--- config.mk ---
export PLATFORM = ihp-sg13g2
export DESIGN_NAME = vga_scan_timer_flat
export DESIGN_NICKNAME = d
export VERILOG_FILES = /design/src/rtl/vga_scan_timer_if.sv /design/src/rtl/vga_scan_timer.sv /design/src/flat_wrapper.sv
export SDC_FILE = /design/constraint.sdc
export NUM_CORES = 1
export LEC_CHECK = 0
export BUFFER_PORTS_ARGS = -buffer_cell sg13g2_buf_2
export CORE_ASPECT_RATIO = 0.6
export CORE_MARGIN = 20
export CORE_UTILIZATION = 24
export DETAILED_ROUTE_END_ITERATION = 16
export PLACE_DENSITY = 0.47
export SLEW_MARGIN = 30
export SYNTH_ARGS = -nofsm -noshare
export SYNTH_HDL_FRONTEND = slang
export SYNTH_SLANG_ARGS = --single-unit
--- constraint.sdc ---
create_clock -name clk -period 3.84 [get_ports clk]
set_input_delay 1.152 -clock clk [delete_from_list [all_inputs] [get_ports clk]]
set_output_delay 1.152 -clock clk [all_outputs]
set_load 0.1 [all_outputs]
--- src/rtl/vga_scan_timer_if.sv ---
// ----------------------------------------------------------------------------
// vga_scan_timer_if
//
// Purpose: bundles the raster-timing outputs of vga_scan_timer so that one
// connection carries the whole scan state to the sprite stages.
//
// Signals:
//   pix_tick     pixel-rate enable, one clk wide
//   hcount       horizontal position, 0..H_TOTAL-1
//   vcount       vertical position, 0..V_TOTAL-1
//   hsync        horizontal sync, active-low
//   vsync        vertical sync, active-low
//   video_on     high inside the visible region
//   update       once-per-frame strobe (first pixel of vertical blanking)
//   frame_count  frames completed, wraps 255->0
//
// Valid/ready: there is no handshake. Every signal is valid on every clk;
// consumers sample hcount/vcount each clk and treat a rising update as the
// frame event.
//
// Modports:
//   master  driven by the timing generator
//   slave   read by downstream sprite/game-state stages
// ----------------------------------------------------------------------------
interface vga_scan_timer_if;
    logic       pix_tick;
    logic [9:0] hcount;
    logic [9:0] vcount;
    logic       hsync;
    logic       vsync;
    logic       video_on;
    logic       update;
    logic [7:0] frame_count;

    modport master (
        output pix_tick,
        output hcount,
        output vcount,
        output hsync,
        output vsync,
        output video_on,
        output update,
        output frame_count
    );

    modport slave (
        input pix_tick,
        input hcount,
        input vcount,
        input hsync,
        input vsync,
        input video_on,
        input update,
        input frame_count
    );
endinterface

--- src/rtl/vga_scan_timer.sv ---
// ----------------------------------------------------------------------------
// vga_scan_timer
//
// Purpose: raster timing generator for the 640x480 @ 60 Hz display path.
// Divides clk down to the pixel rate, runs the horizontal/vertical position
// counters, and produces registered sync, active-video and frame-strobe
// outputs that are coherent with the counters in the same cycle.
//
// Ports:
//   clk   in   system clock
//   rst   in   synchronous, active-high reset
//   vga   out  vga_scan_timer_if.master: pix_tick, hcount, vcount, hsync,
//              vsync, video_on, update, frame_count
//
// Parameters: CLK_DIV (system clocks per pixel, >=1), horizontal
// H_ACTIVE/H_FP/H_SYNC/H_BP in pixels, vertical V_ACTIVE/V_FP/V_SYNC/V_BP in
// lines. All parameter sums are expected to stay below 1024.
// ----------------------------------------------------------------------------
module vga_scan_timer #(
    parameter int CLK_DIV  = 2,
    parameter int H_ACTIVE = 640,
    parameter int H_FP     = 16,
    parameter int H_SYNC   = 96,
    parameter int H_BP     = 48,
    parameter int V_ACTIVE = 480,
    parameter int V_FP     = 10,
    parameter int V_SYNC   = 2,
    parameter int V_BP     = 33
) (
    input  logic             clk,
    input  logic             rst,
    vga_scan_timer_if.master vga
);

    localparam int H_TOTAL = H_ACTIVE + H_FP + H_SYNC + H_BP;
    localparam int V_TOTAL = V_ACTIVE + V_FP + V_SYNC + V_BP;

    localparam logic [9:0] H_LAST   = 10'(H_TOTAL - 1);
    localparam logic [9:0] V_LAST   = 10'(V_TOTAL - 1);
    localparam logic [9:0] H_ACT    = 10'(H_ACTIVE);
    localparam logic [9:0] V_ACT    = 10'(V_ACTIVE);
    localparam logic [9:0] HS_START = 10'(H_ACTIVE + H_FP);
    localparam logic [9:0] HS_END   = 10'(H_ACTIVE + H_FP + H_SYNC - 1);
    localparam logic [9:0] VS_START = 10'(V_ACTIVE + V_FP);
    localparam logic [9:0] VS_END   = 10'(V_ACTIVE + V_FP + V_SYNC - 1);

    // ------------------------------------------------------------------------
    // Pixel-rate divider. pix_tick is decoded from the divider register, so
    // it is high during the last system clock of each pixel period and the
    // counters move on the edge that ends that clock.
    // ------------------------------------------------------------------------
    logic w_pix_tick;

    if (CLK_DIV > 1) begin : g_div
        localparam int              DIV_W    = $clog2(CLK_DIV);
        localparam logic [DIV_W-1:0] DIV_LAST = DIV_W'(CLK_DIV - 1);

        logic [DIV_W-1:0] r_div_cnt;

        always_ff @(posedge clk) begin
            if (rst) begin
                r_div_cnt <= '0;
            end else if (r_div_cnt == DIV_LAST) begin
                r_div_cnt <= '0;
            end else begin
                r_div_cnt <= r_div_cnt + 1'b1;
            end
        end

        assign w_pix_tick = (r_div_cnt == DIV_LAST);
    end else begin : g_nodiv
        // One system clock per pixel: every clock is a pixel clock.
        assign w_pix_tick = 1'b1;
    end

    // ------------------------------------------------------------------------
    // Position counters and registered decodes
    // ------------------------------------------------------------------------
    logic [9:0] r_hcount;
    logic [9:0] r_vcount;
    logic       r_hsync;
    logic       r_vsync;
    logic       r_video_on;
    logic       r_update;
    logic [7:0] r_frame_count;

    logic [9:0] w_h_next;
    logic [9:0] w_v_next;
    logic       w_hsync_next;
    logic       w_vsync_next;
    logic       w_video_on_next;
    logic       w_update_next;

    // Next-state counters: hold unless this is a pixel tick.
    always_comb begin
        w_h_next = r_hcount;
        w_v_next = r_vcount;
        if (w_pix_tick) begin
            if (r_hcount == H_LAST) begin
                w_h_next = '0;
                if (r_vcount == V_LAST) begin
                    w_v_next = '0;
                end else begin
                    w_v_next = r_vcount + 10'd1;
                end
            end else begin
                w_h_next = r_hcount + 10'd1;
            end
        end
    end

    // Decodes are taken from the next-state counters so the registered
    // outputs line up with hcount/vcount on the very same edge.
    always_comb begin
        w_hsync_next    = !((w_h_next >= HS_START) && (w_h_next <= HS_END));
        w_vsync_next    = !((w_v_next >= VS_START) && (w_v_next <= VS_END));
        w_video_on_next = (w_h_next < H_ACT) && (w_v_next < V_ACT);
        w_update_next   = (w_v_next == V_ACT) && (w_h_next == 10'd0);
    end

    always_ff @(posedge clk) begin
        if (rst) begin
            r_hcount      <= '0;
            r_vcount      <= '0;
            r_hsync       <= 1'b1;
            r_vsync       <= 1'b1;
            r_video_on    <= 1'b0;
            r_update      <= 1'b0;
            r_frame_count <= '0;
        end else begin
            r_hcount   <= w_h_next;
            r_vcount   <= w_v_next;
            r_hsync    <= w_hsync_next;
            r_vsync    <= w_vsync_next;
            r_video_on <= w_video_on_next;
            r_update   <= w_update_next;
            // Count a frame on the edge the counters step onto the first
            // blanking line; a tick always moves the counters, so this fires
            // once per frame, together with the rising update.
            if (w_pix_tick && w_update_next) begin
                r_frame_count <= r_frame_count + 8'd1;
            end
        end
    end

    assign vga.pix_tick    = w_pix_tick;
    assign vga.hcount      = r_hcount;
    assign vga.vcount      = r_vcount;
    assign vga.hsync       = r_hsync;
    assign vga.vsync       = r_vsync;
    assign vga.video_on    = r_video_on;
    assign vga.update      = r_update;
    assign vga.frame_count = r_frame_count;

endmodule

--- src/flat_wrapper.sv ---
// flat-port wrapper written by rule: the top's interface ports become plain ports
module vga_scan_timer_flat 
#(
    parameter int CLK_DIV  = 2,
    parameter int H_ACTIVE = 640,
    parameter int H_FP     = 16,
    parameter int H_SYNC   = 96,
    parameter int H_BP     = 48,
    parameter int V_ACTIVE = 480,
    parameter int V_FP     = 10,
    parameter int V_SYNC   = 2,
    parameter int V_BP     = 33
)
  (clk, rst, vga_pix_tick, vga_hcount, vga_vcount, vga_hsync, vga_vsync, vga_video_on, vga_update, vga_frame_count);
  vga_scan_timer_if vga_i ();
  input  logic clk;
  input  logic rst;
  output wire logic [$bits(vga_i.pix_tick)-1:0] vga_pix_tick;
  output wire logic [$bits(vga_i.hcount)-1:0] vga_hcount;
  output wire logic [$bits(vga_i.vcount)-1:0] vga_vcount;
  output wire logic [$bits(vga_i.hsync)-1:0] vga_hsync;
  output wire logic [$bits(vga_i.vsync)-1:0] vga_vsync;
  output wire logic [$bits(vga_i.video_on)-1:0] vga_video_on;
  output wire logic [$bits(vga_i.update)-1:0] vga_update;
  output wire logic [$bits(vga_i.frame_count)-1:0] vga_frame_count;
  assign vga_pix_tick = vga_i.pix_tick;
  assign vga_hcount = vga_i.hcount;
  assign vga_vcount = vga_i.vcount;
  assign vga_hsync = vga_i.hsync;
  assign vga_vsync = vga_i.vsync;
  assign vga_video_on = vga_i.video_on;
  assign vga_update = vga_i.update;
  assign vga_frame_count = vga_i.frame_count;
  vga_scan_timer #(.CLK_DIV(CLK_DIV), .H_ACTIVE(H_ACTIVE), .H_FP(H_FP), .H_SYNC(H_SYNC), .H_BP(H_BP), .V_ACTIVE(V_ACTIVE), .V_FP(V_FP), .V_SYNC(V_SYNC), .V_BP(V_BP)) u_core (.clk(clk), .rst(rst), .vga(vga_i));
endmodule
--- ihp-sg13g2_excerpts/config.mk ---
# Excerpt of ihp-sg13g2/config.mk
# The design's config.mk overrides what is set with ?=.
export DONT_USE_CELLS += \
sg13g2_lgcp_1 \
sg13g2_sighold \
sg13g2_slgcp_1 \
sg13g2_dfrbp_2
export CORE_MARGIN ?= 17.5
export PLACE_DENSITY ?= 0.65
export MIN_ROUTING_LAYER    ?= Metal2
export MAX_ROUTING_LAYER    ?= Metal5
--- ihp-sg13g2_excerpts/tech.lef ---
# Excerpt of ihp-sg13g2/lef/sg13g2_tech.lef
LAYER Metal2
  TYPE ROUTING ;
  DIRECTION VERTICAL ;
  PITCH 0.48 ;
  WIDTH 0.20 ;
END Metal2
LAYER Metal3
  TYPE ROUTING ;
  DIRECTION HORIZONTAL ;
  PITCH 0.42 ;
  WIDTH 0.20 ;
END Metal3
LAYER Metal4
  TYPE ROUTING ;
  DIRECTION VERTICAL ;
  PITCH 0.48 ;
  WIDTH 0.20 ;
END Metal4
LAYER Metal5
  TYPE ROUTING ;
  DIRECTION HORIZONTAL ;
  PITCH 0.42 ;
  WIDTH 0.20 ;
END Metal5
# Excerpt of ihp-sg13g2/lef/sg13g2_stdcell.lef
SITE CoreSite
  CLASS CORE ;
  SIZE 0.48 BY 3.78 ;
END CoreSite
--- ihp-sg13g2_excerpts/setRC.tcl ---
# Excerpt of ihp-sg13g2/setRC.tcl
# kohm/um and pF/um, for estimates until the routed wires are extracted.
set_layer_rc -layer Metal2 -resistance 2.53519E-03 -capacitance 1.69121E-04
set_layer_rc -layer Metal3 -resistance 1.54329E-03 -capacitance 1.82832E-04
set_layer_rc -layer Metal4 -resistance 6.31424E-04 -capacitance 1.66454E-04
set_layer_rc -layer Metal5 -resistance 6.84051E-04 -capacitance 8.57431E-05
set_wire_rc -signal -resistance 2.07259E-03 -capacitance 1.73072E-04
set_wire_rc -clock -resistance 2.48603E-03 -capacitance 1.44812E-04
--- ihp-sg13g2_excerpts/cells.lib ---
/* Excerpt of the cell library that the flow read, with its values unchanged. Cells: for some kinds
   of gate, the type with the most instances after synthesis of run 1. Some cells of the worst setup
   path after synthesis of run 1 are included. Some of that path's arcs have their delay table, in
   full. Of an arc's conditions, only those that set its delay on the path are kept. The other
   tables are samples, cut to their first index points. Everything else is left out. */
/* ihp-sg13g2/lib/sg13g2_stdcell_typ_1p20V_25C.lib */
library (sg13g2_stdcell_typ_1p20V_25C) {
  delay_model : table_lookup;
  capacitive_load_unit (1,pf);
  leakage_power_unit : "1pW";
  time_unit : "1ns";
  voltage_unit : "1V";
  nom_temperature : 25;
  nom_voltage : 1.2;
  operating_conditions (sg13g2_stdcell_typ_1p20V_25C) {
    process : 1;
    temperature : 25;
    voltage : 1.2;
  }
  power_lut_template (POWER_7x7ds1) {
    variable_1 : input_transition_time;
    variable_2 : total_output_net_capacitance;
  }
  lu_table_template (TIMING_DELAY_7x7ds1) {
    variable_1 : input_net_transition;
    variable_2 : total_output_net_capacitance;
  }
  power_lut_template (passive_POWER_7x1ds1) {
    variable_1 : input_transition_time;
  }
  cell (sg13g2_a221oi_1) {
    area : 14.5152;
    pin (Y) {
      direction : "output";
      function : "!((A1*A2)+(B1*B2)+C1)";
      timing () {
        related_pin : "A2";
        timing_sense : negative_unate;
        timing_type : combinational;
        when : "(A1 * B1 * !B2 * !C1)";
        cell_rise (TIMING_DELAY_7x7ds1) {
          index_1 ("0.0186, 0.0966, 0.174, 0.3294, 0.6408, 1.263, 2.5074");
          index_2 ("0.001, 0.0234, 0.039, 0.0648, 0.108, 0.18, 0.3");
          values ( \
            "0.118621, 0.318279, 0.455509, 0.682144, 1.06126, 1.69295, 2.74547", \
            "0.148888, 0.349803, 0.48724, 0.714417, 1.09371, 1.72585, 2.77782", \
            "0.16945, 0.373222, 0.510878, 0.738071, 1.11769, 1.74922, 2.80309", \
            "0.200227, 0.415539, 0.554807, 0.782205, 1.16219, 1.79458, 2.84683", \
            "0.241427, 0.486626, 0.633852, 0.867223, 1.24912, 1.88153, 2.93511", \
            "0.2868, 0.592015, 0.759565, 1.01333, 1.41199, 2.05194, 3.10514", \
            "0.339234, 0.742133, 0.949066, 1.24206, 1.68704, 2.36914, 3.44898" \
          );
        }
      }
    }
    pin (A1) {
      direction : "input";
      capacitance : 0.00296655;
    }
    pin (A2) {
      direction : "input";
      capacitance : 0.00300247;
    }
    pin (B1) {
      direction : "input";
      capacitance : 0.00292453;
    }
    pin (B2) {
      direction : "input";
      capacitance : 0.00302059;
    }
    pin (C1) {
      direction : "input";
      capacitance : 0.0028559;
    }
  }
  cell (sg13g2_and2_1) {
    area : 9.072;
    cell_leakage_power : 137.61;
    pin (X) {
      direction : "output";
      function : "(A*B)";
    }
    pin (A) {
      direction : "input";
      capacitance : 0.00254256;
    }
    pin (B) {
      direction : "input";
      capacitance : 0.00253612;
    }
  }
  cell (sg13g2_buf_8) {
    area : 23.5872;
    pin (X) {
      direction : "output";
      function : "A";
      timing () {
        related_pin : "A";
        timing_sense : positive_unate;
        timing_type : combinational;
        cell_rise (TIMING_DELAY_7x7ds1) {
          index_1 ("0.0186, 0.0966, 0.174, 0.3294, 0.6408, 1.263, 2.5074");
          index_2 ("0.001, 0.1872, 0.312, 0.5184, 0.864, 1.44, 2.4");
          values ( \
            "0.0558704, 0.128711, 0.172578, 0.244419, 0.365035, 0.565099, 0.898737", \
            "0.0936785, 0.167695, 0.211413, 0.283443, 0.403843, 0.604508, 0.938082", \
            "0.118276, 0.194256, 0.23788, 0.309986, 0.430223, 0.630608, 0.964049", \
            "0.153844, 0.234287, 0.277558, 0.348997, 0.468887, 0.668695, 1.00243", \
            "0.202884, 0.292883, 0.335451, 0.406911, 0.526009, 0.725633, 1.05896", \
            "0.269509, 0.377137, 0.419155, 0.489546, 0.608051, 0.806617, 1.13888", \
            "0.359444, 0.487487, 0.536873, 0.606497, 0.725066, 0.923544, 1.25452" \
          );
        }
      }
    }
    pin (A) {
      direction : "input";
      capacitance : 0.00856578;
    }
  }
  cell (sg13g2_dfrbpq_1) {
    area : 48.9888;
    cell_leakage_power : 510.516;
    pin (Q) {
      direction : "output";
      function : "IQ";
    }
    pin (CLK) {
      direction : "input";
      capacitance : 0.00276968;
      internal_power () {
        rise_power (passive_POWER_7x1ds1) {
          index_1 ("0.0186, 0.0966");
          values ( \
            "0.0110468, 0.0106605" \
          );
        }
      }
    }
    pin (D) {
      direction : "input";
      capacitance : 0.00141962;
    }
    pin (RESET_B) {
      direction : "input";
      capacitance : 0.00508666;
    }
    ff (IQ,IQN) {
      clear : "RESET_B'";
      clocked_on : "CLK";
      next_state : "D";
    }
  }
  cell (sg13g2_nand2_1) {
    area : 7.2576;
    cell_leakage_power : 81.2456;
    pin (Y) {
      direction : "output";
      function : "!(A*B)";
    }
    pin (A) {
      direction : "input";
      capacitance : 0.00288593;
    }
    pin (B) {
      direction : "input";
      capacitance : 0.00297812;
    }
  }
  cell (sg13g2_nand4_1) {
    area : 10.8864;
    pin (Y) {
      direction : "output";
      function : "!(A*B*C*D)";
      timing () {
        related_pin : "D";
        timing_sense : negative_unate;
        timing_type : combinational;
        cell_fall (TIMING_DELAY_7x7ds1) {
          index_1 ("0.0186, 0.0966, 0.174, 0.3294, 0.6408, 1.263, 2.5074");
          index_2 ("0.001, 0.0234, 0.039, 0.0648, 0.108, 0.18, 0.3");
          values ( \
            "0.0829563, 0.26089, 0.383439, 0.585524, 0.924268, 1.4886, 2.429", \
            "0.108794, 0.289985, 0.412895, 0.615797, 0.954387, 1.51909, 2.45905", \
            "0.1265, 0.313436, 0.436884, 0.639755, 0.978807, 1.54337, 2.48389", \
            "0.15249, 0.354015, 0.480567, 0.684932, 1.02435, 1.58912, 2.53059", \
            "0.187634, 0.422377, 0.557601, 0.77073, 1.11463, 1.68012, 2.62139", \
            "0.228723, 0.531543, 0.685669, 0.918641, 1.28188, 1.86062, 2.80524", \
            "0.284925, 0.693449, 0.885356, 1.15815, 1.56272, 2.18255, 3.1595" \
          );
        }
      }
    }
    pin (A) {
      direction : "input";
      capacitance : 0.00287103;
    }
    pin (B) {
      direction : "input";
      capacitance : 0.00301034;
    }
    pin (C) {
      direction : "input";
      capacitance : 0.00302907;
    }
    pin (D) {
      direction : "input";
      capacitance : 0.00299934;
    }
  }
  cell (sg13g2_nor2_1) {
    area : 7.2576;
    cell_leakage_power : 82.9235;
    pin (Y) {
      direction : "output";
      function : "!(A+B)";
      internal_power () {
        related_pin : "B";
        rise_power (POWER_7x7ds1) {
          index_1 ("0.0186, 0.0966");
          index_2 ("0.001, 0.0234, 0.039");
          values ( \
            "0.00214703, 0.00254861, 0.00255102", \
            "0.00206685, 0.00230515, 0.00233929" \
          );
        }
      }
    }
    pin (A) {
      direction : "input";
      capacitance : 0.00304068;
    }
    pin (B) {
      direction : "input";
      capacitance : 0.00291906;
    }
  }
}
# --- Use of the excerpt's cells after synthesis of run 1 ---
synth_cells_by_type:
  columns: ["lib_cell", "count", "area_um2"]
  rows:
  - ["dfrbpq_1", 33, 1616.6]
  - ["nor2_1", 33, 239.5]
  - ["nand2_1", 14, 101.6]
  - ["nand4_1", 11, 119.8]
  - ["and2_1", 10, 90.7]
  - ["a221oi_1", 7, 101.6]
  - ["buf_8", 2, 47.2]
  - ["other types (21)", 111, 1237.4]
  - ["total", 221, 3554.4]

# --- Worst setup path after synthesis of run 1, arc by arc ---
# OpenSTA, ideal clock, no wires.
synth_launch:
  path_kind: "register -> register"
  launch_clock_arrival_ns: 0.0000
synth_path_arcs:
  columns: ["lib_cell", "pins", "edges", "input_slew_ns", "fanout", "load_cap_pF", "arc_delay_ns"]
  rows:
  - ["dfrbpq_1", "CLK->Q", "rise->rise", 0.0000, 2, 0.1087, 0.4492]
  - ["buf_8", "A->X", "rise->rise", 0.4451, 10, 0.0316, 0.1858]
  - ["nand4_1", "D->Y", "rise->fall", 0.0472, 5, 0.0166, 0.2169]
  - ["nor4_2", "C->Y", "fall->rise", 0.2776, 10, 0.0305, 0.3415]
  - ["nand4_1", "C->Y", "rise->fall", 0.3280, 2, 0.0059, 0.1951]
  - ["a221oi_1", "A2->Y", "fall->rise", 0.1630, 2, 0.0051, 0.2040]
  - ["and4_1", "C->X", "rise->rise", 0.1382, 1, 0.0087, 0.2045]
  - ["buf_8", "A->X", "rise->rise", 0.0616, 6, 0.0207, 0.0844]
  - ["nand4_1", "C->Y", "rise->fall", 0.0258, 1, 0.0050, 0.1134]
  - ["mux2_1", "S->X", "fall->rise", 0.1559, 1, 0.0014, 0.1660]
synth_capture:
  arrival_time_ns: 2.1609
  required_ns: 3.7219
  path_slack_ns: 1.5609

==> flow_summary.yaml, run 1 <==
setup_path:
  crit_required_ns: 3.89
  arrival_ns: 2.09
  rr_endpoint: "u_core.vga.frame_count[7]"
  worstPathMaxFanout: 7
  ff2ff_setup_slack_ns: 1.80
  worst_setup_path_start_kind: "flip-flop"
  worstReg2RegStart: "u_core.vga.hcount[0]"
  critPathKind: "flip-flop to flip-flop"
  ff2ff_path_depth: 8
  end_kind: "flip-flop"
grt:
  track_usage_pct: 4.05
  grt_max_degree: 9
  grt_pass1_vias: 1918
  grt-ovfl-total: 0
  grt_pass1_wl_mm: 11.9
  antenna_found_initial: 0
logic_synthesis:
  avgSynthCellArea_sq_um: 16.1
  synth.area.top_cells: "dfrbpq_1 45%, nor2_1 6.7%, mux2_1 4.1%"
  yosysWarningCount: 1
  yosys_register_bits: 33
  yosysSeqAreaShare_pct: 45.5
  ys.flop_type: "dfrbpq_1"
  synth_compound_area_share_pct: 6.69
  yosysTopAreaCell: "dfrbpq_1"
  synth_comb_area_leader: "simple AND/OR/NAND/NOR gates"
  synth_cell_types: 28
  syn-cell-area_sq_um: 3550
  synthCells: 221
  synthSimpleGateAreaFrac_pct: 32.9
  synth_mux_area_share_pct: 4.08
  synth_top_area_share_pct: 45.5
  yosys.area_share.xor_xnor_pct: 6.53
finish:
  diodes: 0
  syn_to_final_growth_pct: 21.5
  fin_area_sq_um: 4320
  fin_nets: 301
  drive_gt1_share_pct: 14.5
  num-fill-cells: 982
  fin_util_pct: 30.4
floorplan:
  die-area_sq_um: 26500
  die_h_um: 134
  initial_core_util_pct: 25.0
  fp-row-count: 24
  core_sq_um: 14200
  die_w_um: 197
  num_io_pins: 35
  tapCellCount: 0
drt:
  vias: 1715
  drt_iter0_drc: 37
  wl_per_cell_um: 24.6
  drc_errors: 0
  viasPerCell: 5.64
  wirelength_mm: 7.48
  ant_nets: 0
  firstDrtPassIters: 4
hold_path:
  hp-start: "u_core.vga.hcount[9]"
  worst_hold_path.endpoint: "u_core.vga.hsync"
  min_path_cells: 1
  hold_class: "flip-flop to flip-flop"
sta:
  worst_pin_slew_ns: 0.411
  timing.slew.headroom_pct: 83.6
  clock.fmax_mhz: 491
  setup_viol: 0
  drv_slew: 0
  hold_viol_final: 0
  setup_tns_ns: 0
  layout_setup_ws_ns: 1.80
  fin_skew_ns: 0.00239
  drv_fanout: 0
  rsz0062_at_grt: "false"
  post-route-min-period_ns: 2.04
  fin_crit_sh_pct: 53.0
clock_network:
  cts_root_buf: "buf_8"
  clock_path_buffers: 2
  insertion_delay_ns: 0.17
  h-tree-depth: 3
  cts_resized: 0
  cts_setup_buffers: 0
  cts_buffers: 9
  cts_tree: "built"
  cts.sinks: 33
  clkSlewWorstSetupHoldPaths_ns: 0.03
  cts_hold_buf: 0
place:
  portBuffers: 34
  placed_area_sq_um: 4070
  gp_congestion: 0.494
  dp_hpwl_mm: 5.94
  dp_slack_ns: 1.78
power_and_ir_drop:
  ir_worst_vdd_v: 0.00142
  leakagePower_nw: 626
  p_per_area_nw_per_um2: 181
run:
  drv_cap: 0
status:
  outcome: "finished clean"
-- how the worst max path moves through the flow --
| stage | start | endpoint | cells past startpoint |
|---|---|---|---|
| 2_1_floorplan | u_core.vga.pix_tick | u_core.vga.frame_count[6] | 9 |
| 3_3_place_gp | rst | u_core.vga.hsync | 5 |
| 3_5_place_dp | u_core.vga.hcount[0] | u_core.vga.frame_count[7] | 7 |
| 4_1_cts | u_core.vga.hcount[0] | u_core.vga.frame_count[7] | 7 |
| 5_1_grt | u_core.vga.hcount[0] | u_core.vga.frame_count[7] | 7 |
| 6_report | u_core.vga.hcount[0] | u_core.vga.frame_count[7] | 8 |
-- critical path, cell delays in order, from the launching register on --
cell and delay, ns:
dfrbpq_1 0.25, nand4_1 0.30, or4_1 0.33, buf_1 0.15, o21ai_1 0.17, a21o_1 0.16
and4_1 0.24, nand4_1 0.16, mux2_1 0.16
-- layer usage --
layer | share of wire (%) | wire length (um) | GRT usage, %
Metal4 | 0.92 | 69 | 0.138
Metal2 | 43 | 3230 | 7.75
Metal3 | 56 | 4180 | 8.22
Metal5 | 0 | 0 | 0
-- area by class of cell --
type                    instances  area, sq um  share of cell area [%]
multi-input cells             170         1790                    41.3
clock buffers                   9          212                    4.91
flip-flops and latches         33         1620                    37.4
clock inverters                 7         38.1                   0.882
repair buffers                 46          396                    9.16
tie cells                      33          240                    5.54
inverters                       6         32.7                   0.756
-- cells in the mapped netlist (2+ instances only) --
cell type / number
nor2_1: 33
or4_1: 2
nor3_1: 13
buf_1: 9
inv_1: 6
nand2_1: 14
xor2_1: 8
nand3b_1: 2
a21oi_1: 6
xnor2_1: 8
mux2_1: 8
nand4_1: 11
or2_1: 5
o21ai_1: 5
dfrbpq_1: 33
buf_8: 2
a221oi_1: 7
and2_1: 10
nor2b_1: 8
and4_1: 8
a21o_1: 2
nor4_1: 5
and3_1: 4
nand3_1: 8
-- where the power goes --
group | switching [mW] | internal (mW)
logic | 0.0227 | 0.00621
registers | 0.00263 | 0.466
clock network | 0.105 | 0.177
total | 0.131 | 0.649
-- state kept, by name (all words and copies together) (netlist names) --
signal and count:
u_core.vga.hsync 1, u_core.vga.update 1, u_core.vga.vsync 1, u_core.vga.vcount 10, u_core.vga.frame_count 8, u_core.vga.video_on 1, u_core.vga.pix_tick 1, u_core.vga.hcount 10
-- stage by stage --
stage	hold WS [ns]	total power [mW]	instances
6_report	0.366	0.781	304
3_3_place_gp	0.366	0.501	288
4_1_cts	0.377	0.790	304
3_5_place_dp	0.366	0.501	288
5_1_grt	0.388	0.807	304
2_1_floorplan	0.576	0.496	253
-- cell families after synthesis --
group                     count (synthesis)
AOI/OAI and AO/OA                        21
xor gates and xnor gates                 16
buffers and inverters                    17
DFF                                      33
muxes                                     8
other                                     1
and+or+nand+nor                         125
-- layout by cell type (no fill, tap or decap), types with 6 or more instances in the layout --
cell	count
buf_2	34
nor2_1	33
dfrbpq_1	33
tiehi	33
nand2_1	14
nor3_1	13
inv_1	13
buf_1	12
nand4_1	11
and2_1	10
buf_8	9
and4_1	8
nor2b_1	8
nand3_1	8
xnor2_1	8
mux2_1	8
xor2_1	8
a221oi_1	7
a21oi_1	6
Power figures use the tool's default switching activity.
==> inputs of run 2 (changes only) <==
--- a/config.mk
+++ b/config.mk
@@ -5,12 +5,13 @@
 export SDC_FILE = /design/constraint.sdc
 export NUM_CORES = 1
 export LEC_CHECK = 0
+export ABC_AREA = 1
 export BUFFER_PORTS_ARGS = -buffer_cell sg13g2_buf_2
 export CORE_ASPECT_RATIO = 0.6
 export CORE_MARGIN = 20
 export CORE_UTILIZATION = 24
 export DETAILED_ROUTE_END_ITERATION = 16
-export PLACE_DENSITY = 0.47
+export PLACE_DENSITY = 0.49
 export SLEW_MARGIN = 30
 export SYNTH_ARGS = -nofsm -noshare
 export SYNTH_HDL_FRONTEND = slang
==> constraint.sdc (replaced) <==
create_clock -name clk -period 1.8 [get_ports clk]
set_input_delay 0.54 -clock clk [delete_from_list [all_inputs] [get_ports clk]]
set_output_delay 0.54 -clock clk [all_outputs]
set_load 0.1 [all_outputs]
==> run 2 against run 1 <==
Compared with the run above: cell count rose by 25%; critical endpoint is now u_core.vga.frame_count[2]; sequential share of layout area fell by 3.0 points; die area rose by 0.53%; core utilization rose by 2.9 points; hold slack got worse by 0.064 ns; clock power rose by 110%; sequential power rose by 110%; first-iteration DRC count rose by 110%; critical path depth rose by 6; clock skew barely moved; combinational power rose to 3.7 times the previous value; fmax rose by 19%.
==> flow_summary.yaml, run 2 <==
setup_path:
  worstPathMaxFanout: 6
  crit_required_ns: 1.86
  worst_setup_path_start_kind: "flip-flop"
  ff2ff_setup_slack_ns: 0.09
  ff2ff_path_depth: 14
  critPathKind: "flip-flop to flip-flop"
  arrival_ns: 1.77
  end_kind: "flip-flop"
  worstReg2RegStart: "u_core.vga.hcount[0]"
  rr_endpoint: "u_core.vga.frame_count[2]"
clock_network:
  cts_hold_buf: 0
  insertion_delay_ns: 0.17
  clkSlewWorstSetupHoldPaths_ns: 0.03
  clock_path_buffers: 2
  cts_buffers: 9
  cts_root_buf: "buf_8"
  cts.sinks: 33
  cts_tree: "built"
  h-tree-depth: 3
sta:
  setup_viol: 0
  rsz0062_at_grt: "true"
  fin_crit_sh_pct: 95.0
  drv_slew: 0
  timing.slew.headroom_pct: 91.0
  drv_fanout: 0
  worst_pin_slew_ns: 0.226
  setup_tns_ns: 0
  hold_viol_final: 0
  post-route-min-period_ns: 1.71
  fin_skew_ns: 0.00233
  layout_setup_ws_ns: 0.0891
  clock.fmax_mhz: 585
logic_synthesis:
  syn-cell-area_sq_um: 3580
  synthTopCellsByCount: "61 x nand2_1, 36 x nor2_1, 33 x dfrbpq_1, 22 x inv_1, 22 x nand3_1"
  synthCells: 260
  avgSynthCellArea_sq_um: 13.8
  synth_most_common_cell: "nand2_1"
  synth_comb_area_leader: "simple AND/OR/NAND/NOR gates"
  yosys_register_bits: 33
  synth_mux_area_share_pct: 0
  yosysTopAreaCell: "dfrbpq_1"
  yosysWarningCount: 1
  ys.flop_type: "dfrbpq_1"
  synth.area.top_cells: "dfrbpq_1 45%, nand2_1 12%, nor2_1 7.3%"
  synth_cell_types: 23
  yosysSeqAreaShare_pct: 45.2
  yosys.area_share.xor_xnor_pct: 4.05
  synthSimpleGateAreaFrac_pct: 42.6
  synth_top_area_share_pct: 45.2
  synth_compound_area_share_pct: 2.03
hold_path:
  hp-start: "u_core.vga.pix_tick"
  min_path_cells: 1
  hold_class: "flip-flop to flip-flop"
  worst_hold_path.endpoint: "u_core.vga.pix_tick"
finish:
  final_cell_mix: "54 x nand2_1, 37 x buf_2, 36 x buf_1"
  drive_gt1_share_pct: 23.9
  num-fill-cells: 985
  syn_to_final_growth_pct: 32.8
  diodes: 0
  layout.cells.non_filler: 380
  fin_nets: 377
  fin_area_sq_um: 4750
  fin_util_pct: 33.3
  layout_commonest_cell: "nand2_1"
power_and_ir_drop:
  leakagePower_nw: 613
  p_per_area_nw_per_um2: 359
  ir_worst_vdd_v: 0.00413
drt:
  firstDrtPassIters: 4
  wirelength_mm: 8.14
  drc_errors: 0
  drt_iter0_drc: 79
  viasPerCell: 5.14
  ant_nets: 0
  vias: 1955
  wl_per_cell_um: 21.4
floorplan:
  core_sq_um: 14300
  fp-row-count: 24
  initial_core_util_pct: 25.1
  die_w_um: 198
  die_h_um: 135
  tapCellCount: 0
  num_io_pins: 35
  die-area_sq_um: 26600
place:
  dp_slack_ns: 0.0267
  gp_congestion: 0.481
  dp_hpwl_mm: 6.40
  placed_cells: 333
  portBuffers: 34
  placed_area_sq_um: 4150
grt:
  track_usage_pct: 4.15
  grt_max_degree: 9
  grt_pass1_vias: 1938
  grt_pass1_wl_mm: 12.0
  grt-ovfl-total: 0
  antenna_found_initial: 0
status:
  outcome: "finished clean"
run:
  drv_cap: 0
-- run 2: layout make-up --
cell class                 instances  area [sq um]  share of cell area, %
inverter                          22           122                   2.56
sequential                        33          1640                   34.5
clock inverter                     7          38.1                  0.802
timing repair buffer              79           720                   15.2
multi-input combinational        197          1780                   37.5
tie                               33           240                   5.04
clock buffer                       9           212                   4.47
-- run 2: cell families (layout without fill, tap and decap cells) --
family	Yosys count	in the layout
other	1	33
buffers and inverters	29	117
AOI/OAI and AO/OA	8	8
DFF	33	33
and+or+nand+nor	179	179
xor gates and xnor gates	10	10
-- run 2: what timing repair did --
item	CTS	global route
resized for setup	0	25
setup endpoints to repair	0	9
setup buffers	0	31
-- run 2: how the worst max path moves through the flow --
stage | from | slack [ns] | to
3_3_place_gp | u_core.vga.hcount[7] | -0.0002 | u_core.vga.frame_count[4]
2_1_floorplan | u_core.vga.vcount[2] | 0.0009 | u_core.vga.frame_count[3]
3_5_place_dp | u_core.vga.vcount[2] | 0.03 | u_core.vga.frame_count[4]
4_1_cts | u_core.vga.vcount[2] | 0.02 | u_core.vga.frame_count[4]
5_1_grt | u_core.vga.hcount[1] | -0.06 | u_core.vga.frame_count[7]
6_report | u_core.vga.hcount[0] | 0.09 | u_core.vga.frame_count[2]
-- run 2: power by group --
part,switching [mW],internal (mW)
registers,0.00533,0.996
logic,0.0715,0.0367
clock network,0.221,0.378
total,0.297,1.41
-- run 2: metal layers --
metal   GRT usage [%]  up-vias  wire length [um]
Metal1              -     1064                 -
Metal3           8.50       17              4450
Metal2           7.97      874              3630
Metal4              0        0                55
Metal5              0        -                 0
-- run 2: worst max-delay path, stage by stage, from the launching register on --
cell and delay, ns:
dfrbpq_2 0.21, nand2_2 0.07, nor2_2 0.07, nand3_1 0.11, nor2_2 0.09, nand3_1 0.18
nor2_2 0.14, xnor2_1 0.14, nand2_2 0.07, nor2_2 0.15, buf_8 0.12, nand3_1 0.09
buf_1 0.09, nand2_1 0.03, nor2_1 0.03
-- run 2: per-stage QoR --
step	power (mW)	hold WS, ns
global route	1.77	0.336
detailed placement	1.09	0.289
CTS	1.71	0.297
finish	1.71	0.302
global placement	1.09	0.285
floorplan	1.08	0.504
